Note: the PDK is modified. The flow below ran on ASAP7 with modified .lib files, in which the cells' delays, pin capacitances and power were randomly rescaled. The results are therefore not those of the original ASAP7. The other PDK files (.lef, .gds, wire RC) are unchanged.

[src/rtl/tdm_demux_rtl.sv]
// Time-division demultiplexer: steers serial samples into channel slots aligned by
// a frame-start marker and offers each completed frame on a valid/ready handshake.
module tdm_demux_rtl #(
    parameter int unsigned CH = 4,
    parameter int unsigned SW = 2
) (
    input  logic          clk,
    input  logic          rst_n,
    input  logic          din,
    input  logic          din_valid,
    input  logic          frame_start,
    output logic [CH-1:0] dout,
    output logic          dout_valid,
    input  logic          dout_ready,
    output logic [SW-1:0] slot,
    output logic          sync_err,
    output logic          overrun,
    input  logic          clr_err
);

    localparam int unsigned AW = CH - 1;

    typedef enum logic {
        HUNT    = 1'b0,
        COLLECT = 1'b1
    } state_t;

    state_t          r_state;
    logic [AW-1:0]   r_asm;
    logic [SW-1:0]   r_slot;
    logic [CH-1:0]   r_dout;
    logic            r_dout_valid;
    logic            r_sync_err;
    logic            r_overrun;

    logic            w_xfer;
    logic            w_last;
    logic            w_zero;
    logic            w_collect;
    logic            w_complete;
    logic            w_sync_set;
    logic            w_ovr_set;
    logic [CH-1:0]   w_word;

    // Channel CH-1 is never stored: it is taken straight from din when the frame closes.
    assign w_xfer     = r_dout_valid & dout_ready;
    assign w_last     = (r_slot == SW'(CH - 1));
    assign w_zero     = (r_slot == '0);
    assign w_collect  = din_valid & (r_state == COLLECT);
    assign w_complete = w_collect & ~frame_start & w_last;
    assign w_sync_set = w_collect & (frame_start ? ~w_zero : w_zero);
    assign w_ovr_set  = w_complete & r_dout_valid & ~dout_ready;
    assign w_word     = {din, r_asm};

    always_ff @(posedge clk or negedge rst_n) begin
        if (!rst_n) begin
            r_state      <= HUNT;
            r_asm        <= '0;
            r_slot       <= '0;
            r_dout       <= '0;
            r_dout_valid <= 1'b0;
            r_sync_err   <= 1'b0;
            r_overrun    <= 1'b0;
        end else begin
            if (din_valid) begin
                case (r_state)
                    HUNT: begin
                        if (frame_start) begin
                            r_asm   <= AW'(din);
                            r_slot  <= SW'(1);
                            r_state <= COLLECT;
                        end
                    end
                    COLLECT: begin
                        if (frame_start) begin
                            r_asm  <= AW'(din);
                            r_slot <= SW'(1);
                        end else if (w_zero) begin
                            r_state <= HUNT;
                        end else if (w_last) begin
                            r_slot <= '0;
                        end else begin
                            r_asm[r_slot] <= din;
                            r_slot        <= r_slot + SW'(1);
                        end
                    end
                    default: r_state <= HUNT;
                endcase
            end

            // A held frame that is not accepted blocks the new one.
            if (w_complete && !w_ovr_set) begin
                r_dout       <= w_word;
                r_dout_valid <= 1'b1;
            end else if (w_xfer) begin
                r_dout_valid <= 1'b0;
            end

            if (w_sync_set)
                r_sync_err <= 1'b1;
            else if (clr_err)
                r_sync_err <= 1'b0;

            if (w_ovr_set)
                r_overrun <= 1'b1;
            else if (clr_err)
                r_overrun <= 1'b0;
        end
    end

    assign dout       = r_dout;
    assign dout_valid = r_dout_valid;
    assign slot       = r_slot;
    assign sync_err   = r_sync_err;
    assign overrun    = r_overrun;

endmodule

[config.mk]
export PLATFORM = asap7
export DESIGN_NAME = tdm_demux_rtl
export DESIGN_NICKNAME = d
export VERILOG_FILES = /design/src/rtl/tdm_demux_rtl.sv
export SDC_FILE = /design/constraint.sdc
export NUM_CORES = 1
export LEC_CHECK = 0
export CAP_MARGIN = 20
export CELL_PAD_IN_SITES_DETAIL_PLACEMENT = 0
export CELL_PAD_IN_SITES_GLOBAL_PLACEMENT = 2
export CORE_ASPECT_RATIO = 0.75
export CORE_MARGIN = 1.5
export CORE_UTILIZATION = 44
export CORNER = TC
export CTS_BUF_LIST = BUFx4_ASAP7_75t_R
export CTS_CLUSTER_DIAMETER = 8
export DETAILED_ROUTE_END_ITERATION = 7
export DONT_BUFFER_PORTS = 1
export GPL_ROUTABILITY_DRIVEN = 0
export PLACE_DENSITY_LB_ADDON = 0.1
export SYNTH_ARGS = -nofsm -noshare
export SYNTH_HDL_FRONTEND = slang
export SYNTH_SLANG_ARGS = --single-unit
export TC_NLDM_LIB_FILES = /design/modified/asap7sc7p5t_AO_RVT_TT_nldm_211120.lib /design/modified/asap7sc7p5t_INVBUF_RVT_TT_nldm_220122.lib /design/modified/asap7sc7p5t_OA_RVT_TT_nldm_211120.lib /design/modified/asap7sc7p5t_SIMPLE_RVT_TT_nldm_211120.lib /design/modified/asap7sc7p5t_SEQ_RVT_TT_nldm_220123.lib
[constraint.sdc]
# times in ps, capacitances in fF
create_clock -name clk -period 550 [get_ports clk]
set_input_delay 27.5 -clock clk [delete_from_list [all_inputs] [get_ports clk]]
set_output_delay 27.5 -clock clk [all_outputs]
set_load 1 [all_outputs]
[asap7_excerpts/config.mk]
# Excerpt of asap7/config.mk
# A value set with ?= is a default, which the design's own settings replace.
export DONT_USE_CELLS          = *x1p*_ASAP7* *xp*_ASAP7*
export DONT_USE_CELLS          += SDF* ICG*
export PLACE_DENSITY ?= 0.60
export MIN_ROUTING_LAYER       ?= M2
export MIN_CLK_ROUTING_LAYER   ?= M4
export MAX_ROUTING_LAYER       ?= M7
[asap7_excerpts/tech.lef]
# Excerpt of asap7/lef/asap7_tech_1x_201209.lef
LAYER M1
  TYPE ROUTING ;
  DIRECTION VERTICAL ;
  PITCH 0.036 ;
  WIDTH 0.018 ;
END M1
LAYER M2
  TYPE ROUTING ;
  DIRECTION HORIZONTAL ;
  WIDTH 0.018 ;
  PITCH 0.045 0.036 ;
END M2
LAYER M3
  TYPE ROUTING ;
  DIRECTION VERTICAL ;
  PITCH 0.036 ;
  WIDTH 0.018 ;
END M3
LAYER M4
  TYPE ROUTING ;
  DIRECTION HORIZONTAL ;
  PITCH 0.048 ;
  WIDTH 0.024 ;
END M4
LAYER M5
  TYPE ROUTING ;
  DIRECTION VERTICAL ;
  PITCH 0.048 ;
  WIDTH 0.024 ;
END M5
LAYER M6
  TYPE ROUTING ;
  DIRECTION HORIZONTAL ;
  PITCH 0.064 ;
  WIDTH 0.032 ;
END M6
LAYER M7
  TYPE ROUTING ;
  DIRECTION VERTICAL ;
  PITCH 0.064 ;
  WIDTH 0.032 ;
  TYPE ROUTING ;
  DIRECTION VERTICAL ;
END M7
# Excerpt of asap7/lef/asap7sc7p5t_28_R_1x_220121a.lef
SITE asap7sc7p5t
  CLASS CORE ;
  SIZE 0.054 BY 0.270 ;
END asap7sc7p5t
[asap7_excerpts/setRC.tcl]
# Excerpt of asap7/setRC.tcl
# kohm/um and fF/um, for estimates until the routed wires are extracted.
set_layer_rc -layer M2 -resistance 4.62311E-02 -capacitance 1.84542E-01
set_layer_rc -layer M3 -resistance 3.63251E-02 -capacitance 1.53955E-01
set_layer_rc -layer M4 -resistance 2.03083E-02 -capacitance 1.89434E-01
set_layer_rc -layer M5 -resistance 1.93005E-02 -capacitance 1.71593E-01
set_layer_rc -layer M6 -resistance 1.18619E-02 -capacitance 1.76146E-01
set_layer_rc -layer M7 -resistance 1.25311E-02 -capacitance 1.47030E-01
set_wire_rc -signal -resistance 3.23151E-02 -capacitance 1.73323E-01
set_wire_rc -clock -resistance 5.13971E-02 -capacitance 1.44549E-01
[asap7_excerpts/modified/cells.lib]
/* modified .lib (not the original values) */
/* Excerpt of the modified library that the flow read. It holds, for a selection of cell families,
   the type with the most instances after synthesis. Some cells of the worst setup path after layout
   are included. Delay tables are given for some arcs of that path, cut to the rows and columns near
   its slews and loads. Further tables are examples, with their first few index points only. All
   files have the units and conditions of the first. Other cells, attributes and tables are omitted.
   */
/* /design/modified/asap7sc7p5t_AO_RVT_TT_nldm_211120.lib (modified) */
library (asap7sc7p5t_AO_RVT_TT_nldm_211120) {
  delay_model : table_lookup;
  capacitive_load_unit (1,ff);
  leakage_power_unit : "1pW";
  time_unit : "1ps";
  voltage_unit : "1V";
  nom_voltage : 0.7;
  lu_table_template (delay_template_7x7_x1) {
    variable_1 : input_net_transition;
    variable_2 : total_output_net_capacitance;
  }
  cell (AO32x1_ASAP7_75t_R) {
    area : 0.11664;
    leakage_power () {
      value : 103.485;
    }
    pin (Y) {
      direction : output;
      function : "(A1 * A2 * A3) + (B1 * B2)";
      max_capacitance : 46.08;
    }
    pin (A1) {
      direction : input;
      capacitance : 0.447135;
      rise_capacitance : 0.443675;
      fall_capacitance : 0.447135;
    }
    pin (A2) {
      direction : input;
      capacitance : 0.371016;
      rise_capacitance : 0.371016;
      fall_capacitance : 0.367732;
    }
    pin (A3) {
      direction : input;
      capacitance : 0.414141;
      rise_capacitance : 0.414141;
      fall_capacitance : 0.410335;
    }
    pin (B1) {
      direction : input;
      capacitance : 0.394315;
      rise_capacitance : 0.394315;
      fall_capacitance : 0.394303;
    }
    pin (B2) {
      direction : input;
      capacitance : 0.357008;
      rise_capacitance : 0.357008;
      fall_capacitance : 0.351972;
    }
  }
  cell (AOI21x1_ASAP7_75t_R) {
    area : 0.11664;
    pin (Y) {
      direction : output;
      function : "(!A1 * !B) + (!A2 * !B)";
      max_capacitance : 23.04;
      timing () {
        related_pin : "A2";
        timing_sense : negative_unate;
        timing_type : combinational;
        cell_rise (delay_template_7x7_x1) {
          index_1 ("40, 80");
          index_2 ("0.36, 0.72");
          values ( \
            "12.6962, 14.3179", \
            "16.236, 18.405" \
          );
        }
      }
    }
    pin (A1) {
      direction : input;
      capacitance : 0.990143;
      rise_capacitance : 0.977959;
      fall_capacitance : 0.990143;
    }
    pin (A2) {
      direction : input;
      capacitance : 0.857327;
      rise_capacitance : 0.857327;
      fall_capacitance : 0.856594;
    }
    pin (B) {
      direction : input;
      capacitance : 1.00959;
      rise_capacitance : 1.00959;
      fall_capacitance : 1.00784;
    }
  }
}
/* /design/modified/asap7sc7p5t_INVBUF_RVT_TT_nldm_220122.lib (modified) */
library (asap7sc7p5t_INVBUF_RVT_TT_nldm_211120) {
  lu_table_template (delay_template_7x7_x1) {
    variable_1 : input_net_transition;
    variable_2 : total_output_net_capacitance;
  }
  power_lut_template (power_template_7x7_x1) {
    variable_1 : input_transition_time;
    variable_2 : total_output_net_capacitance;
  }
  cell (BUFx2_ASAP7_75t_R) {
    area : 0.0729;
    leakage_power () {
      value : 102.319;
    }
    pin (Y) {
      direction : output;
      function : "A";
      max_capacitance : 92.16;
      timing () {
        related_pin : "A";
        timing_sense : positive_unate;
        timing_type : combinational;
        cell_rise (delay_template_7x7_x1) {
          index_1 ("5, 10, 20");
          index_2 ("1.44, 2.88");
          values ( \
            "18.1674, 21.7244", \
            "20.0745, 23.5567", \
            "23.5402, 27.0459" \
          );
        }
      }
      internal_power () {
        related_pin : "A";
        rise_power (power_template_7x7_x1) {
          index_1 ("5, 10, 20");
          index_2 ("1.44, 2.88, 5.76");
          values ( \
            "0.276331, 0.289545, 0.301478", \
            "0.270535, 0.282653, 0.296166", \
            "0.258472, 0.266207, 0.274884" \
          );
        }
      }
    }
    pin (A) {
      direction : input;
      capacitance : 0.384681;
      rise_capacitance : 0.384681;
      fall_capacitance : 0.384646;
    }
  }
  cell (INVx1_ASAP7_75t_R) {
    area : 0.04374;
    leakage_power () {
      value : 50.1356;
    }
    pin (Y) {
      direction : output;
      function : "!A";
      max_capacitance : 46.08;
      timing () {
        related_pin : "A";
        timing_sense : negative_unate;
        timing_type : combinational;
        cell_rise (delay_template_7x7_x1) {
          index_1 ("5, 10, 20");
          index_2 ("0.72, 1.44, 2.88");
          values ( \
            "5.87108, 8.36506, 13.2392", \
            "7.39446, 9.87351, 14.716", \
            "9.85422, 12.9783, 17.9899" \
          );
        }
      }
      internal_power () {
        related_pin : "A";
        rise_power (power_template_7x7_x1) {
          index_1 ("5, 10, 20");
          index_2 ("0.72, 1.44, 2.88");
          values ( \
            "0.181148, 0.185888, 0.18909", \
            "0.173193, 0.177665, 0.179034", \
            "0.170404, 0.17323, 0.178849" \
          );
        }
      }
    }
    pin (A) {
      direction : input;
      capacitance : 0.464946;
      rise_capacitance : 0.464946;
      fall_capacitance : 0.464735;
    }
  }
}
/* /design/modified/asap7sc7p5t_OA_RVT_TT_nldm_211120.lib (modified) */
library (asap7sc7p5t_OA_RVT_TT_nldm_211120) {
  lu_table_template (delay_template_7x7_x1) {
    variable_1 : input_net_transition;
    variable_2 : total_output_net_capacitance;
  }
  cell (OA21x2_ASAP7_75t_R) {
    area : 0.10206;
    leakage_power () {
      value : 136.923;
    }
    pin (Y) {
      direction : output;
      function : "(A1 * B) + (A2 * B)";
      max_capacitance : 92.16;
      timing () {
        related_pin : "A1";
        timing_sense : positive_unate;
        timing_type : combinational;
        cell_rise (delay_template_7x7_x1) {
          index_1 ("5, 10");
          index_2 ("1.44, 2.88, 5.76");
          values ( \
            "25.4522, 29.9024, 37.6263", \
            "27.2874, 31.7345, 39.4489" \
          );
        }
      }
    }
    pin (A1) {
      direction : input;
      capacitance : 0.42156;
      rise_capacitance : 0.41583;
      fall_capacitance : 0.42156;
    }
    pin (A2) {
      direction : input;
      capacitance : 0.444517;
      rise_capacitance : 0.443782;
      fall_capacitance : 0.444517;
    }
    pin (B) {
      direction : input;
      capacitance : 0.435217;
      rise_capacitance : 0.435217;
      fall_capacitance : 0.429484;
    }
  }
}
/* /design/modified/asap7sc7p5t_SIMPLE_RVT_TT_nldm_211120.lib (modified) */
library (asap7sc7p5t_SIMPLE_RVT_TT_nldm_211120) {
  lu_table_template (delay_template_7x7_x1) {
    variable_1 : input_net_transition;
    variable_2 : total_output_net_capacitance;
  }
  cell (AND5x1_ASAP7_75t_R) {
    area : 0.11664;
    leakage_power () {
      value : 98.7109;
    }
    pin (Y) {
      direction : output;
      function : "(A * B * C * D * E)";
      max_capacitance : 368.64;
      timing () {
        related_pin : "A";
        timing_sense : positive_unate;
        timing_type : combinational;
        cell_rise (delay_template_7x7_x1) {
          index_1 ("5, 10, 20");
          index_2 ("5.76, 11.52");
          values ( \
            "60.5704, 86.4558", \
            "61.7913, 87.6613", \
            "64.3298, 90.2364" \
          );
        }
      }
    }
    pin (A) {
      direction : input;
      capacitance : 0.391745;
      rise_capacitance : 0.390293;
      fall_capacitance : 0.391745;
    }
    pin (B) {
      direction : input;
      capacitance : 0.355423;
      rise_capacitance : 0.355423;
      fall_capacitance : 0.347305;
    }
    pin (C) {
      direction : input;
      capacitance : 0.354718;
      rise_capacitance : 0.354718;
      fall_capacitance : 0.345713;
    }
    pin (D) {
      direction : input;
      capacitance : 0.355811;
      rise_capacitance : 0.355811;
      fall_capacitance : 0.346003;
    }
    pin (E) {
      direction : input;
      capacitance : 0.383818;
      rise_capacitance : 0.383818;
      fall_capacitance : 0.373247;
    }
  }
  cell (NAND2x1_ASAP7_75t_R) {
    area : 0.08748;
    leakage_power () {
      value : 92.1479;
    }
    pin (Y) {
      direction : output;
      function : "(!A) + (!B)";
      max_capacitance : 46.08;
      timing () {
        related_pin : "A";
        timing_sense : negative_unate;
        timing_type : combinational;
        cell_rise (delay_template_7x7_x1) {
          index_1 ("5, 10");
          index_2 ("0.72, 1.44");
          values ( \
            "12.0374, 15.4759", \
            "14.0273, 17.5786" \
          );
        }
      }
    }
    pin (A) {
      direction : input;
      capacitance : 0.683226;
      rise_capacitance : 0.683226;
      fall_capacitance : 0.65824;
    }
    pin (B) {
      direction : input;
      capacitance : 0.683328;
      rise_capacitance : 0.682302;
      fall_capacitance : 0.683328;
    }
  }
  cell (NOR2x1_ASAP7_75t_R) {
    area : 0.08748;
    leakage_power () {
      value : 72.2153;
    }
    pin (Y) {
      direction : output;
      function : "(!A * !B)";
      max_capacitance : 46.08;
      timing () {
        related_pin : "A";
        timing_sense : negative_unate;
        timing_type : combinational;
        cell_rise (delay_template_7x7_x1) {
          index_1 ("5, 10, 20");
          index_2 ("0.72, 1.44, 2.88");
          values ( \
            "11.8701, 15.4584, 22.5274", \
            "13.7931, 17.4097, 24.5155", \
            "16.8464, 20.8708, 28.0146" \
          );
        }
      }
    }
    pin (A) {
      direction : input;
      capacitance : 0.730993;
      rise_capacitance : 0.703532;
      fall_capacitance : 0.730993;
    }
    pin (B) {
      direction : input;
      capacitance : 0.742541;
      rise_capacitance : 0.742541;
      fall_capacitance : 0.740738;
    }
  }
  cell (OR2x2_ASAP7_75t_R) {
    area : 0.08748;
    pin (Y) {
      direction : output;
      function : "(A) + (B)";
      max_capacitance : 92.16;
      timing () {
        related_pin : "A";
        timing_sense : positive_unate;
        timing_type : combinational;
        cell_fall (delay_template_7x7_x1) {
          index_1 ("40, 80");
          index_2 ("1.44, 2.88");
          values ( \
            "46.2795, 51.2885", \
            "56.155, 61.4601" \
          );
        }
      }
    }
    pin (A) {
      direction : input;
      capacitance : 0.354702;
      rise_capacitance : 0.346821;
      fall_capacitance : 0.354702;
    }
    pin (B) {
      direction : input;
      capacitance : 0.364535;
      rise_capacitance : 0.364535;
      fall_capacitance : 0.363691;
    }
  }
  cell (OR4x1_ASAP7_75t_R) {
    area : 0.10206;
    leakage_power () {
      value : 116.363;
    }
    pin (Y) {
      direction : output;
      function : "(A) + (B) + (C) + (D)";
      max_capacitance : 46.08;
    }
    pin (A) {
      direction : input;
      capacitance : 0.417322;
      rise_capacitance : 0.417322;
      fall_capacitance : 0.414749;
    }
    pin (B) {
      direction : input;
      capacitance : 0.386298;
      rise_capacitance : 0.378752;
      fall_capacitance : 0.386298;
    }
    pin (C) {
      direction : input;
      capacitance : 0.383444;
      rise_capacitance : 0.37592;
      fall_capacitance : 0.383444;
    }
    pin (D) {
      direction : input;
      capacitance : 0.397062;
      rise_capacitance : 0.388354;
      fall_capacitance : 0.397062;
    }
  }
  cell (OR5x1_ASAP7_75t_R) {
    area : 0.11664;
    pin (Y) {
      direction : output;
      function : "(A) + (B) + (C) + (D) + (E)";
      max_capacitance : 46.08;
      timing () {
        related_pin : "D";
        timing_sense : positive_unate;
        timing_type : combinational;
        cell_fall (delay_template_7x7_x1) {
          index_1 ("10, 20");
          index_2 ("2.88, 5.76");
          values ( \
            "83.5541, 100.774", \
            "86.4947, 103.689" \
          );
        }
      }
    }
    pin (A) {
      direction : input;
      capacitance : 0.361663;
      rise_capacitance : 0.361663;
      fall_capacitance : 0.360708;
    }
    pin (B) {
      direction : input;
      capacitance : 0.328767;
      rise_capacitance : 0.320709;
      fall_capacitance : 0.328767;
    }
    pin (C) {
      direction : input;
      capacitance : 0.327604;
      rise_capacitance : 0.319315;
      fall_capacitance : 0.327604;
    }
    pin (D) {
      direction : input;
      capacitance : 0.328045;
      rise_capacitance : 0.319929;
      fall_capacitance : 0.328045;
    }
    pin (E) {
      direction : input;
      capacitance : 0.354161;
      rise_capacitance : 0.345456;
      fall_capacitance : 0.354161;
    }
  }
  cell (TIEHIx1_ASAP7_75t_R) {
    area : 0.04374;
    leakage_power () {
      value : 0.640088;
    }
    pin (H) {
      direction : output;
      function : "1";
    }
  }
  cell (XNOR2x2_ASAP7_75t_R) {
    area : 0.16038;
    leakage_power () {
      value : 222.345;
    }
    pin (Y) {
      direction : output;
      function : "(A * B) + (!A * !B)";
      max_capacitance : 92.16;
      timing () {
        related_pin : "A";
        timing_sense : positive_unate;
        timing_type : combinational;
        when : "B";
        cell_rise (delay_template_7x7_x1) {
          index_1 ("5, 10");
          index_2 ("1.44, 2.88, 5.76");
          values ( \
            "29.7177, 34.733, 43.3458", \
            "31.2845, 36.2992, 44.9137" \
          );
        }
      }
    }
    pin (A) {
      direction : input;
      capacitance : 0.671132;
      rise_capacitance : 0.668191;
      fall_capacitance : 0.671132;
    }
    pin (B) {
      direction : input;
      capacitance : 0.64884;
      rise_capacitance : 0.64884;
      fall_capacitance : 0.576681;
    }
  }
}
/* /design/modified/asap7sc7p5t_SEQ_RVT_TT_nldm_220123.lib (modified) */
library (asap7sc7p5t_SEQ_RVT_TT_nldm_220123) {
  lu_table_template (delay_template_7x7) {
    variable_1 : input_net_transition;
    variable_2 : total_output_net_capacitance;
  }
  power_lut_template (passive_power_template_7x1) {
    variable_1 : input_transition_time;
  }
  cell (DFFASRHQNx1_ASAP7_75t_R) {
    area : 0.37908;
    leakage_power () {
      value : 251.043;
    }
    pin (QN) {
      direction : output;
      function : "IQN";
      max_capacitance : 46.08;
      timing () {
        related_pin : "CLK";
        timing_sense : non_unate;
        timing_type : rising_edge;
        cell_fall (delay_template_7x7) {
          index_1 ("10, 20, 40");
          index_2 ("2.88, 5.76, 11.52");
          values ( \
            "84.8028, 101.321, 127.913", \
            "88.9366, 105.457, 132.052", \
            "95.9079, 112.434, 139.047" \
          );
        }
      }
    }
    pin (CLK) {
      direction : input;
      capacitance : 0.374948;
      rise_capacitance : 0.374948;
      fall_capacitance : 0.373488;
      internal_power () {
        when : "(!D * !RESETN * !SETN * !QN)";
        rise_power (passive_power_template_7x1) {
          index_1 ("5, 10");
          values ( \
            "0.368479, 0.364469" \
          );
        }
      }
    }
    pin (D) {
      direction : input;
      capacitance : 0.45496;
      rise_capacitance : 0.45496;
      fall_capacitance : 0.452592;
    }
    pin (RESETN) {
      direction : input;
      capacitance : 0.59923;
      rise_capacitance : 0.59923;
      fall_capacitance : 0.597232;
    }
    pin (SETN) {
      direction : input;
      capacitance : 0.874355;
      rise_capacitance : 0.872564;
      fall_capacitance : 0.874355;
    }
    ff (IQN,IQNN) {
      clear : "!SETN";
      clocked_on : "CLK";
      next_state : "!D";
      preset : "!RESETN";
    }
  }
}
Results with the modified .lib:
-- The excerpt's cells in the synthesized netlist
- cells by type (library cell ; number ; total area (um2)):
    INVx1 ; 14 ; 0.612
    DFFASRHQNx1 ; 13 ; 4.928
    BUFx2 ; 9 ; 0.656
    AND5x1 ; 4 ; 0.467
    AO32x1 ; 4 ; 0.467
    AOI21x1 ; 4 ; 0.467
    NAND2x1 ; 4 ; 0.350
    NOR2x1 ; 3 ; 0.262
    OA21x2 ; 2 ; 0.204
    OR4x1 ; 2 ; 0.204
    OR2x2 ; 2 ; 0.175
    XNOR2x2 ; 1 ; 0.160
    OR5x1 ; 1 ; 0.117
    TIEHIx1 ; 1 ; 0.044
    other types (9) ; 13 ; 1.312
    all cells ; 77 ; 10.425

-- Worst setup path after layout, arc by arc
With extracted wires. A load is pins plus wire; the timer also models wire resistance, so a delay can differ from the table's value at that load.
- path kind: reg-to-reg
- launch clock arrival: 49.9 ps
- arcs (library cell ; pins ; edges ; wire delay to the input (ps) ; input transition (ps) ; output load (fF) ; cell delay (ps)):
    DFFASRHQNx1 ; CLK -> QN ; rise -> fall ; 0.0 ; 16.1 ; 4.32 ; 95.4
    OR2x2 ; A -> Y ; fall -> fall ; 0.4 ; 60.9 ; 0.40 ; 47.7
    OR5x1 ; D -> Y ; fall -> fall ; 0.0 ; 13.0 ; 3.50 ; 87.9
    AOI21x1 ; A2 -> Y ; fall -> rise ; 0.4 ; 54.5 ; 0.57 ; 15.0
- arrival time: 296.7 ps
- required time: 579.2 ps
- setup slack: 282.4 ps

Results with the modified .lib:
==> summary.md <==
| Metric | Value |
|---|---|
| Sw Share | 24.1% |
| Psw | 0.0315 mW |
| Vias | 716 |
| Max-slew violations | 0 |
| Cells after synthesis | 77 |
| CP max FO | 7 |
| Max-Cap Viols | 0 |
| Initial core utilization | 46.3% |
| XOR/XNOR share of the synthesized area | 1.54% |
| Boundary pin count | 16 |
| Worst vdd rail ir drop | 3.28 mV |
| Post-synthesis to final-layout area growth | 15.7% |
| Clk slew on worst S/H paths | 16 ps |
| N_diodes | 0 |
| Clock skew | 1.24 ps |
| CP Class | flip-flop to flip-flop |
| Simple-Gate Fraction of Synth Area | 19.4% |
| FP Rows | 15 |
| RSZ-0062 raised after global routing | no |
| Slew headroom | 75.1% |
| Seq/Total Area, Yosys | 47.3% |
| Final period util | 48.6% |
| Gr usage total | 4.01% |
| M4 WL | 25 um |
| H-tree depth | 1 |
| Via count of the first global-routing pass | 661 |
| Cell internal pwr | 0.0995 mW |
| Average routed wire per standard cell | 1.53 um |
| Synth warn | 1 |
| Setup violators final | 0 |
| Most used DFF post-synth | DFFASRHQNx1 |
| Clock sink total | 13 |
| Core ar. | 22.5 um2 |
| Worst Tran Pin Value | 79.7 ps |
| Synth cell types | 23 |
| Setup TNS | 0 ps |
| TritonRoute pass-1 iters | 2 |
| Detail Route Antenna Nets | 0 |
| DIE HEIGHT | 7.22 um |
| Share of layout cells above drive strength 1 | 27.2% |
| Top-area cell type share of the netlist area | 47.3% |
| First-pass GRT wire length | 315 um |
| Largest family of logic cells by synthesized area | simple AND/OR/NAND/NOR gates |
| DR top layer | M5 |
| Commonest non-fill, non-tap cell in the layout | INVx1 |
| Crit path DAT | 297 ps |
| DRC Markers | 0 |
| Post-DP HPWL | 140 um |
| Count of port buffers added during placement | 0 |
| CTS tree | done |
| Cts bufs inserted | 3 |
| Final min period | 268 ps |
| Fin nets | 100 |
| M3 WL | 79 um |
| Hold WC Path Type | input pin to async pin |
| Number of setup buffers added after CTS | 0 |
| Initial DRC Count | 9 |
| Root Buffer | BUFx4 |
| Highest Clock Rate | 3740 MHz |
| Power density cells | 10900 nW/um2 |
| Clock buffer depth | 2 |
| M2 wire length | 73 um |
| Required time worst endpoint | 579 ps |
| Clk pwr share | 21.5% |
| Run status | finished, final reports clean |
| Die W | 8.62 um |
| Final count of hold timing violations | 0 |
| Reg power frac | 46.2% |
| Largest net degree at the start of global routing | 14 |
| Startpoint types | flip-flop |
| Logic pwr share | 32.3% |
| Clock latency reported for the late side of the worst-skew pair | 50 ps |
| Top post-synthesis cells by area | DFFASRHQNx1 (47%), BUFx2 (6.3%), INVx1 (5.9%), AND5x1 (4.5%), AO32x1 (4.5%) |
| Via/cell ratio | 5.87 |
| Most frequent cells in the layout | INVx1 (14), DFFASRHQNx1 (13), TIEHIx1 (13), BUFx2 (11) |
| Complex-gate fraction of the synthesized area | 16.1% |
| Pwr Total | 0.131 mW |
| Worst flop-to-flop path startpoint | r_state$_DFFE_PN0P_ |
| Area leader, netlist | DFFASRHQNx1 |
| Syn Area/Cell | 0.135 um2 |
| Total gr overflow | 0 |
| Static leakage | 6.59 nW |
| Total Wirelength | 187 um |
| Post-Syn Area | 10.4 um2 |
| Die Area | 62.2 um2 |
| Adder-Cell Fraction of Synth Area | 0% |
| #FFs+latches synth | 13 |
| Ys async rst share | 100% |
| Critical path capture point type | flip-flop |
| Critical Path Source | r_state$_DFFE_PN0P_ |
==> timing repair <==
action,in CTS,in global routing
hold buffers,11,0
gates resized for setup,0,0
endpoints found under the hold margin,23,0
==> layer usage <==
metal	vias up	GRT usage (%)
M1	270	-
M2	389	8.44
M3	48	6.95
M4	9	3.15
M5	0	1.25
M6	0	0
M7	-	0
==> metrics by stage <==
step | worst slack, ps | area [um2] | utilization (%) | instances | hold WS, ps
after floorplan | 304 | 10.9 | - | 89 | 1.47
after global placement | 282 | 10.8 | 48.2 | 107 | 1.62
after detailed placement | 279 | 10.8 | 48.2 | 107 | 1.64
after CTS | 282 | 12.1 | 53.5 | 122 | 2.40
after global routing | 275 | 12.1 | 53.5 | 122 | 3.00
final | 282 | 12.1 | 53.5 | 122 | 2.20
==> worst max-delay path, cell delays in order (launching register included) <==
cell	delay, ps
DFFASRHQNx1	95
OR2x2	48
OR5x1	88
AOI21x1	15
==> power groups by stage <==
stage | clock (mW) | combinational [mW] | sequential [mW]
2_1_floorplan | 0 | 0.0519 | 0.0562
3_3_place_gp | 0 | 0.0390 | 0.0616
3_5_place_dp | 0 | 0.0389 | 0.0616
4_1_cts | 0.0286 | 0.0428 | 0.0607
5_1_grt | 0.0294 | 0.0450 | 0.0614
6_report | 0.0281 | 0.0424 | 0.0605
==> synth_stat cells (all sizes together), types with 3 or more instances <==
cell        n
AOI21       4
AND5        4
BUF        12
NOR2        3
INV        14
AO21        3
AO32        4
NAND2       4
DFFASRHQN  13
==> state kept, by name (all words and copies together), names as in the netlist <==
register    cells
dout            4
dout_valid      1
overrun         1
r_asm           3
r_state         1
slot            2
sync_err        1
==> kinds of logic after synthesis <==
kind of cell,count (synthesis)
AOI/OAI and AO/OA,15
and+or+nand+nor,21
buffers and inverters,26
DFF,13
other,1
xor gates and xnor gates,1
==> path summary, 6_finish.rpt <==
check | end | slack, ps | depth (start not counted)
max in group asynchronous | slot[1]$_DFFE_PN0P_ | 531 | 3
hold / removal | dout[3]$_DFFE_PN0P_ | 2 | 3
setup / recovery | dout[1]$_DFFE_PN0P_ | 282 | 3
hold reg to reg | dout[2]$_DFFE_PN0P_ | 64 | 1
min in group clk | dout_valid$_DFFE_PN0P_ | 2 | 3
setup reg to reg | dout[1]$_DFFE_PN0P_ | 282 | 3
==> layout make-up <==
class | instances | area, um2
Clock buffer | 4 | 0.408
Fill cell | 141 | 10.5
Inverter | 14 | 0.612
Multi-Input combinational cell | 37 | 3.86
Sequential cell | 13 | 4.93
Tap cell | 30 | 0.875
Tie cell | 13 | 0.569
Timing Repair Buffer | 11 | 0.802
(Power assumes the default switching activity.)
